[config.mk]
export PLATFORM = asap7
export DESIGN_NAME = demux_stream
export DESIGN_NICKNAME = d
export VERILOG_FILES = /design/src/rtl/demux_pkg.sv /design/src/rtl/demux_slot.sv /design/src/rtl/demux_stream.sv
export SDC_FILE = /design/constraint.sdc
export NUM_CORES = 1
export LEC_CHECK = 0
export BUFFER_PORTS_ARGS = -buffer_cell BUFx2_ASAP7_75t_R
export CAP_MARGIN = 0
export CORE_MARGIN = 0.5
export CORE_UTILIZATION = 52
export CORNER = BC
export DETAILED_ROUTE_END_ITERATION = 10
export PLACE_DENSITY = 0.8
export SLEW_MARGIN = 15
export SYNTH_ARGS = -nofsm -noshare
export SYNTH_HDL_FRONTEND = slang
export SYNTH_HIERARCHICAL = 1
export SYNTH_MINIMUM_KEEP_SIZE = 0
export SYNTH_SLANG_ARGS = --single-unit
[constraint.sdc]
# times in ps, capacitances in fF
create_clock -name clk -period 140 [get_ports clk]
set_input_delay 28 -clock clk [delete_from_list [all_inputs] [get_ports clk]]
set_output_delay 28 -clock clk [all_outputs]
set_load 0.5 [all_outputs]
[src/rtl/demux_pkg.sv]
// Shared helpers for the stream demultiplexer.
// sel_width gives the channel-select width: at least one bit, even for degenerate N.
package demux_pkg;

    function automatic int sel_width(input int n);
        int w;
        w = $clog2(n);
        return (w < 1) ? 1 : w;
    endfunction

endpackage

[src/rtl/demux_slot.sv]
// One-entry output register for a single demux channel.
// A load always wins over a drain, so a word can pass straight through in one cycle.
module demux_slot #(
    parameter int W = 8
) (
    input  logic         clk,
    input  logic         rst,
    input  logic         load_i,
    input  logic [W-1:0] din_i,
    input  logic         drain_ready_i,
    output logic         valid_o,
    output logic [W-1:0] dout_o
);

    logic         valid_q, valid_d;
    logic [W-1:0] data_q, data_d;

    always_comb begin
        valid_d = valid_q;
        data_d  = data_q;
        if (load_i) begin
            valid_d = 1'b1;
            data_d  = din_i;
        end else if (valid_q && drain_ready_i) begin
            // Data keeps its last value after a drain.
            valid_d = 1'b0;
        end
    end

    always_ff @(posedge clk) begin
        if (rst) begin
            valid_q <= 1'b0;
            data_q  <= '0;
        end else begin
            valid_q <= valid_d;
            data_q  <= data_d;
        end
    end

    assign valid_o = valid_q;
    assign dout_o  = data_q;

endmodule

[src/rtl/demux_stream.sv]
// Registered 1:N stream demultiplexer with valid/ready handshake.
// Each channel has its own one-entry slot, so a stalled consumer only blocks words aimed at it.
module demux_stream
    import demux_pkg::*;
#(
    parameter int W     = 8,
    parameter int N     = 4,
    parameter int SEL_W = sel_width(N)
) (
    input  logic             clk,
    input  logic             rst,
    input  logic             in_valid_i,
    output logic             in_ready_o,
    input  logic [W-1:0]     in_data_i,
    input  logic [SEL_W-1:0] in_sel_i,
    output logic [N-1:0]     out_valid_o,
    input  logic [N-1:0]     out_ready_i,
    output logic [N*W-1:0]   out_data_o,
    output logic             drop_o
);

    logic [N-1:0] sel_oh;
    logic [N-1:0] load;
    logic         sel_ok;
    logic         drop_q, drop_d;

    // An all-zero decode means the select points past the last channel.
    assign sel_ok     = |sel_oh;
    assign in_ready_o = !sel_ok || |(sel_oh & (~out_valid_o | out_ready_i));
    assign drop_d     = in_valid_i && !sel_ok;

    for (genvar k = 0; k < N; k++) begin : g_slot
        assign sel_oh[k] = (in_sel_i == SEL_W'(k));
        assign load[k]   = in_valid_i && in_ready_o && sel_oh[k];

        demux_slot #(.W(W)) u_slot (
            .clk           (clk),
            .rst           (rst),
            .load_i        (load[k]),
            .din_i         (in_data_i),
            .drain_ready_i (out_ready_i[k]),
            .valid_o       (out_valid_o[k]),
            .dout_o        (out_data_o[k*W +: W])
        );
    end

    always_ff @(posedge clk) begin
        if (rst) drop_q <= 1'b0;
        else     drop_q <= drop_d;
    end

    assign drop_o = drop_q;

endmodule
* Word-level counts from Yosys, hierarchy flattened
Index checks and enable logic that the tools add are counted.
Operators by class: eq/ne operators 3, mux-type cells 8, bitwise logic cells 3, reductions and logical operators 19
Operators by type and width (number):
- 1-bit logical AND | 10
- 1-bit two-way mux | 8
- 2-bit nonzero test | 4
- 4-bit OR reduction | 2
- 4-bit bitwise AND | 1
- 2-bit == test (second input constant) | 2
- 4-bit inverter | 1
- 4-bit bitwise OR | 1
- 2-bit by 1-bit == test with 1-bit output (second input constant) | 1
- 2-bit zero test | 1
- 1-bit zero test | 1
- 1-bit logical OR | 1
Storage, ports and cells: output and inout port bits 38, register bits 37, word-level logic and storage cells 42, input port bits 17

* Longest topological paths before layout
Gate-level depths: netlist (run 1).
depth in word-level cells 8, depth in mapped cells 6

* Cells and area by module
The synthesis (run 1) kept the hierarchy.
By module, submodules not included:
- demux_slot | times used 4, sequential area each 2.624 um^2, cells an instance 46, area an instance 5.672 um^2
- demux_stream | times used 1, sequential area each 0.000 um^2, cells an instance 21, area an instance 1.720 um^2

* Worst setup path before layout (run 1)
OpenSTA, ideal clock, no wires.
kind reg-to-reg, from reg g_slot[1].u_slot.valid_q, to reg g_slot[1].u_slot.data_q[4], setup slack 0.5 ps, cell stages (with the launch flop) 7, setup time 15.1 ps, buffers on the path 1, arrival time 124.4 ps, cells stage by stage DFFHQNx1 INVx1 INVx1 OA21x2 BUFx6f AND2x4 OA21x2
Between the ends: word-level cells in the longest chain between the ends 7
RTL lines:
- start: declaration | RTL line demux_slot.sv:15 | logic valid_q, valid_d;
- start signal: assignment | RTL line demux_slot.sv:35 | valid_q <= valid_d;
- 4-bit inverter | RTL line demux_stream.sv:29 | assign in_ready_o = !sel_ok || |(sel_oh & (~out_valid_o | out_ready_i));
- 4-bit bitwise OR | RTL line demux_stream.sv:29
- 4-bit bitwise AND | RTL line demux_stream.sv:29
- 4-bit OR reduction | RTL line demux_stream.sv:29
- 1-bit logical OR | RTL line demux_stream.sv:29
- 1-bit logical AND (2 in a row) | RTL line demux_stream.sv:34 | assign load[k] = in_valid_i && in_ready_o && sel_oh[k];
- via load[1] | RTL line demux_stream.sv:23 | logic [N-1:0] load;
- end signal: assignment | RTL line demux_slot.sv:36 | data_q <= data_d;
- end: declaration | RTL line demux_slot.sv:16 | logic [W-1:0] data_q, data_d;
The timed path passes the listed nets, and every way through them passes these cells. A chain may end at the register's enable or synchronous reset.

* Worst setup path in the final report (run 1)
from reg g_slot[0].u_slot.valid_q, to out in_ready_o
Between the ends: word-level cells in the longest chain between the ends 5
RTL lines:
- start: declaration | RTL line demux_slot.sv:15
- start signal: assignment | RTL line demux_slot.sv:35
- 4-bit inverter | RTL line demux_stream.sv:29
- 4-bit bitwise OR | RTL line demux_stream.sv:29
- 4-bit bitwise AND | RTL line demux_stream.sv:29
- 4-bit OR reduction | RTL line demux_stream.sv:29
- 1-bit logical OR | RTL line demux_stream.sv:29
- end: declaration | RTL line demux_stream.sv:13 | output logic in_ready_o,
No other way between the ends.

==> flow_summary.yaml, run 1 <==
run_status:
  outcome: "finished with violations"
  failed_checks: "setup timing"
cells_and_area:
  fin_area_sq_um: 32.2
  nets: 301
  instances_no_fill: 335
  final_util: 0.700
  antennaDiodeCount: 0
  syn_to_final_growth_pct: 31.8
  drive_above_1_share: 0.568
yosys:
  synth_comb_area_leader: "simple AND/OR/NAND/NOR gates"
  synth-simple-area-share: 0.290
  yosysUniqueCellTypes: 15
  synthAdderAreaFrac: 0
  yosysMostFrequentCell: "INVx1"
  synthDominantCellAreaShare: 0.430
  syn-num-nets: 222
  ys.flop_type: "DFFHQNx1"
  yosysTopAreaCell: "DFFHQNx1"
  seq_area_frac_synth: 0.430
  yosys_register_bits: 36
  synth_xor_area_frac: 0
  syn_area_per_cell_sq_um: 0.119
  yosys_warnings: 36
  synth.top_cells.by_count: "INVx1, OA21x2, DFFHQNx1, NOR2x1, AND2x2"
  synth_area_sq_um: 24.4
  netlist_instances: 205
  synth-async-reset-ratio: 0
  synth-compound-area-share: 0.167
  synthTopCellsByArea: "DFFHQNx1, OA21x2, NOR2x1"
die:
  die_h_microns: 7.85
  num_rows: 25
  ios: 55
  initial_core_util: 0.531
  core_area_sq_um: 45.9
  die_w_microns: 7.85
  die-area_sq_um: 61.6
hold_path:
  worstHoldPathCells: 3
  min_path_type: "in2reg"
sta:
  layout_min_cycle_time_ps: 182
  setup_ws_ps: -42.1
  hold_violations: 0
  final-setup-viol-count: 13
  slew_violations: 0
  holdWs_ps: 10.7
  rsz0062_at_grt: "yes"
  relSlewSlack: 0.824
  post-route-period-util: 1.30
  worst_pin_slew_ps: 56.3
  fmax_mhz: 5490
  skew_ps: 2.90
worst_setup_path:
  critPathArrivalTime_ps: 154
  start_kind: "register"
  critPathMaxFanout: 2
  crit_top_cell: "INVx1"
  crit_path_top_delay_cell: "DFFHQNx1"
  critPathRequiredTime_ps: 112
  slowest_delay_ps: 42
  critPathKind: "reg2out"
  ff2ff_path_depth: 6
  path_cells: "INVx1 > INVx1 > OR4x2 > AND4x2 > BUFx3"
  end_kind: "output port"
placed_design:
  post_dp_cell_area_sq_um: 30.8
  port_buffers: 53
  dp_hpwl_microns: 325
  globalplace.congestion: 0.501
  placed_cells: 320
route:
  vias_per_cell: 5.27
  post-route-drc-count: 0
  drtIter0Drc: 10
  first_pass_iters: 3
  wirelength_microns: 437
  vias: 1764
  wire_per_inst_microns: 1.30
  ant_nets: 0
clock_network:
  cts_buffers: 5
  htree_levels: 2
  cts.root.buffer_cell: "BUFx2"
  cts_hold_buf: 0
  cts_tree: "built"
  cts_sinks: 36
  path_clk_slew_ps: 24
  clk_latency_ps: 38
  clock_path_buffers: 2
global_routing:
  grt_pass1_vias: 1675
  grt_pass1_wl_microns: 695
  grt_util_all_layers: 0.0950
  grt_start_max_net_pins: 18
  overflow: 0
power_and_ir_drop:
  p_leak_nw: 22.1
  vdd_drop_max_uv: 4990
  power_per_cell_area_nw_per_um2: 23000
job:
  drv_cap: 0
-- power breakdown --
group	leakage (nW)	total [mW]	switching, mW	internal, mW
Sequential	5.91	0.413	0.00951	0.403
Clock	0.391	0.208	0.125	0.0833
Combinational	15.8	0.117	0.0526	0.0648
Total	22.1	0.739	0.187	0.552
-- layout by cell type, fill, tap and decap left out, drive strengths merged --
master  synthesis  layout
OA21           40      41
AND4            1       1
BUF             5      84
TIELO           1       1
OR4             4       4
NOR2           36      36
INV            46      46
DFFHQN         36      36
AND2           32      32
AND3            4       4
-- logic make-up (layout without fill, tap and decap cells) --
group	count (synthesis)	after routing
buffers and inverters	51	130
and+or+nand+nor	77	77
other	1	1
AOI/OAI and AO/OA	40	41
DFF	36	36
-- flip-flops by register name, indices dropped and copies added (netlist names) --
signal and count:
g_slot.u_slot/valid_o 4, g_slot.u_slot/dout_o 32
-- metal layers --
metal	wire length [microns]	GRT usage	up-vias
M1	-	-	775
M2	163	0.200	867
M3	209	0.187	83
M4	36	0.0280	39
M5	28	0.0486	0
M6	0	0	0
M7	0	0	-
-- critical path, delay by kind of cell, from the launching register on --
family | cells | cell delay, ps
buf+inv | 3 | 32
flops | 1 | 42
simple gates | 2 | 42
-- worst paths after layout --
path                                endpoint  slack (ps)                       start
setup reg to reg  g_slot[1].u_slot/dout_o[1]          -4    g_slot[1].u_slot/valid_o
hold reg to reg   g_slot[1].u_slot/dout_o[5]          49  g_slot[1].u_slot/dout_o[5]
hold / removal      g_slot[0].u_slot/valid_o          11              out_ready_i[0]
setup / recovery                  in_ready_o         -42    g_slot[0].u_slot/valid_o
-- area by class of cell --
class,count,area (sq um)
Multi-Input combinational cell,118,11.3
Fill cell,261,13.8
Timing Repair Buffer,76,6.17
Tie cell,1,0.0437
Inverter,46,2.06
Clock buffer,8,0.627
Tap cell,50,1.46
Sequential cell,36,10.5
-- stage by stage --
step | power, mW | setup slack [ps] | setup TNS, ps
after floorplan | 0.492 | 0.480 | 0
after global placement | 0.540 | -16.3 | -376
after detailed placement | 0.541 | -17.6 | -392
after CTS | 0.736 | -42.2 | -74.2
after global routing | 0.757 | -47.6 | -146
final | 0.739 | -42.1 | -74.4
-- timing repair --
action | 4_1_cts | 5_1_grt
pin swaps | 2 | 1
setup buffers | 2 | 7
endpoints found under the setup margin | 16 | 21
endpoints found under the hold margin | 0 | 0
gates resized for setup | 3 | 2
gates cloned | 1 | 0
No activity file was read; power rests on OpenSTA's default activity.
==> run 2, diff against run 1 <==
--- a/config.mk
+++ b/config.mk
@@ -11,10 +11,8 @@
 export CORE_UTILIZATION = 52
 export CORNER = BC
 export DETAILED_ROUTE_END_ITERATION = 10
-export PLACE_DENSITY = 0.8
+export PLACE_DENSITY = 0.81
 export SLEW_MARGIN = 15
 export SYNTH_ARGS = -nofsm -noshare
 export SYNTH_HDL_FRONTEND = slang
-export SYNTH_HIERARCHICAL = 1
-export SYNTH_MINIMUM_KEEP_SIZE = 0
 export SYNTH_SLANG_ARGS = --single-unit
==> run 2 against run 1 <==
Net effect:
- the flow still finishes with violations (setup timing)
- synthesized area is 2.2% lower
- synthesized cell count is 8.3% lower
- sequential share of layout area is 1.9 points higher
- die area is 2.0% lower
- cell count is 10% lower
- global-route usage is 0.35 points higher
- wire length is 3.4% higher
- critical path type unchanged
==> flow_summary.yaml, run 2 <==
clock_network:
  htree_levels: 2
  cts.root.buffer_cell: "BUFx2"
  cts_sinks: 36
  cts_buffers: 5
  clk_latency_ps: 37
  cts_tree: "built"
  path_clk_slew_ps: 23
  clock_path_buffers: 2
  cts_hold_buf: 0
power_and_ir_drop:
  p_sw_mw: 0.197
  power_per_cell_area_nw_per_um2: 25100
  p_leak_nw: 18.6
  switching_share: 0.258
  seqPwrFrac: 0.549
  internal-power_mw: 0.567
  comb_power_share: 0.179
  p_clk_frac: 0.273
  vdd_drop_max_uv: 5630
cells_and_area:
  layout_common_cells: "BUFx2, INVx1, DFFHQNx1, OA211x2, BUFx3"
  instances_no_fill: 300
  nets: 268
  largest_reg_flops: 32
  antennaDiodeCount: 0
  syn_to_final_growth_pct: 27.2
  final_common_cell: "BUFx2"
  drive_above_1_share: 0.472
  nFillCells: 226
  fin_area_sq_um: 30.4
global_routing:
  overflow: 0
  grt_util_all_layers: 0.0984
  grt_pass1_wl_microns: 734
  grt_pass1_vias: 1744
  grt_start_max_net_pins: 15
sta:
  holdWs_ps: 13.5
  worst_pin_slew_ps: 42.3
  fin_tns_setup_ps: -44.1
  relSlewSlack: 0.868
  setup_ws_ps: -44.1
  post-route-period-util: 1.31
  skew_ps: 2.40
  hold_violations: 0
  fmax_mhz: 5430
  final-setup-viol-count: 1
  layout_min_cycle_time_ps: 184
  rsz0062_at_grt: "yes"
  slew_violations: 0
route:
  vias_per_cell: 6.22
  vias: 1866
  m4WireLength_microns: 41
  wire_per_inst_microns: 1.51
  wl_m3_microns: 211
  wirelength_m2_microns: 175
  ant_nets: 0
  wirelength_microns: 452
  post-route-drc-count: 0
  drtIter0Drc: 35
  first_pass_iters: 2
hold_path:
  min_path_type: "in2reg"
yosys:
  yosys_register_bits: 36
  synth.top_cells.by_count: "INVx1, DFFHQNx1, OA211x2, OR4x1, BUFx2"
  seq_area_frac_synth: 0.440
  yosysMostFrequentCell: "INVx1"
  synthDominantCellAreaShare: 0.440
  yosys_warnings: 1
  yosysTopAreaCell: "DFFHQNx1"
  netlist_instances: 188
  synthTopCellsByArea: "DFFHQNx1, OA211x2, INVx1"
  yosysUniqueCellTypes: 24
  syn_area_per_cell_sq_um: 0.127
  synth_area_sq_um: 23.9
  syn-num-nets: 205
  ys.flop_type: "DFFHQNx1"
  synth-async-reset-ratio: 0
die:
  die_h_microns: 7.77
  die-area_sq_um: 60.4
  num_rows: 24
  initial_core_util: 0.550
  die_w_microns: 7.77
  core_area_sq_um: 43.4
  ios: 55
run_status:
  outcome: "finished with violations"
  failed_checks: "setup timing"
worst_setup_path:
  start_kind: "register"
  critPathMaxFanout: 2
  critPathRequiredTime_ps: 112
  critPathArrivalTime_ps: 156
  end_kind: "output port"
  critPathKind: "reg2out"
placed_design:
  port_buffers: 53
  placed_cells: 292
  dp_hpwl_microns: 342
  globalplace.congestion: 0.485
  post_dp_cell_area_sq_um: 29.7
job:
  drv_cap: 0
## run 2: final cells by class
class / instances / area, sq um / share of cell area
Sequential cell: 36 / 10.5 / 0.346
Multi-Input combinational cell: 87 / 9.83 / 0.324
Timing Repair Buffer: 72 / 5.80 / 0.191
Inverter: 48 / 2.17 / 0.0715
Tap cell: 48 / 1.40 / 0.0461
Clock buffer: 8 / 0.627 / 0.0206
Tie cell: 1 / 0.0437 / 0.00144
## run 2: timing repair
item / 4_1_cts / 5_1_grt
setup buffers: 0 / 1
endpoints found under the setup margin: 3 / 3
gates resized for setup: 4 / 1
## run 2: routing by layer
metal | vias to the layer above | track usage | share of wire
M6 | 0 | 0 | 0
M1 | 767 | - | -
M5 | 0 | 0.0460 | 0.051
M7 | - | 0 | 0
M4 | 34 | 0.0241 | 0.091
M3 | 125 | 0.186 | 0.47
M2 | 940 | 0.225 | 0.39
## run 2: power by group through the flow
stage / Sequential [mW] / Clock [mW] / Combinational (mW)
after floorplan: 0.434 / 0 / 0.0820
after CTS: 0.419 / 0.207 / 0.136
after global routing: 0.420 / 0.218 / 0.143
final: 0.419 / 0.208 / 0.136
after global placement: 0.434 / 0 / 0.134
after detailed placement: 0.434 / 0 / 0.135
## run 2: cell families after synthesis
family	synth area share
AOI/OAI and AO/OA	0.244
and+or+nand+nor	0.167
other	0.00183
DFF	0.440
buffers and inverters	0.147
## run 2: worst max-delay path, cell delays in order, from the launching register on
cell and delay [ps]:
DFFHQNx1 41, OR3x1 23, OA211x2 26, AO21x1 17, BUFx3 12
## run 2: worst paths after layout
path         cells past startpoint  slack [ps]                    endpoint                  startpoint
max                              4         -44                  in_ready_o    g_slot[0].u_slot.valid_o
min reg2reg                      1          41  g_slot[2].u_slot.dout_o[7]  g_slot[2].u_slot.dout_o[7]
min                              2          14  g_slot[3].u_slot.dout_o[5]                in_data_i[5]
max reg2reg                      5           3  g_slot[2].u_slot.dout_o[5]    g_slot[2].u_slot.valid_o
## run 2: metrics by stage
step / setup slack [ps] / power, mW / util
2_1_floorplan: 0.636 / 0.516 / -
3_3_place_gp: -8.65 / 0.569 / 0.684
3_5_place_dp: -9.50 / 0.570 / 0.684
4_1_cts: -44.5 / 0.763 / 0.700
5_1_grt: -48.8 / 0.781 / 0.700
6_report: -44.1 / 0.764 / 0.700
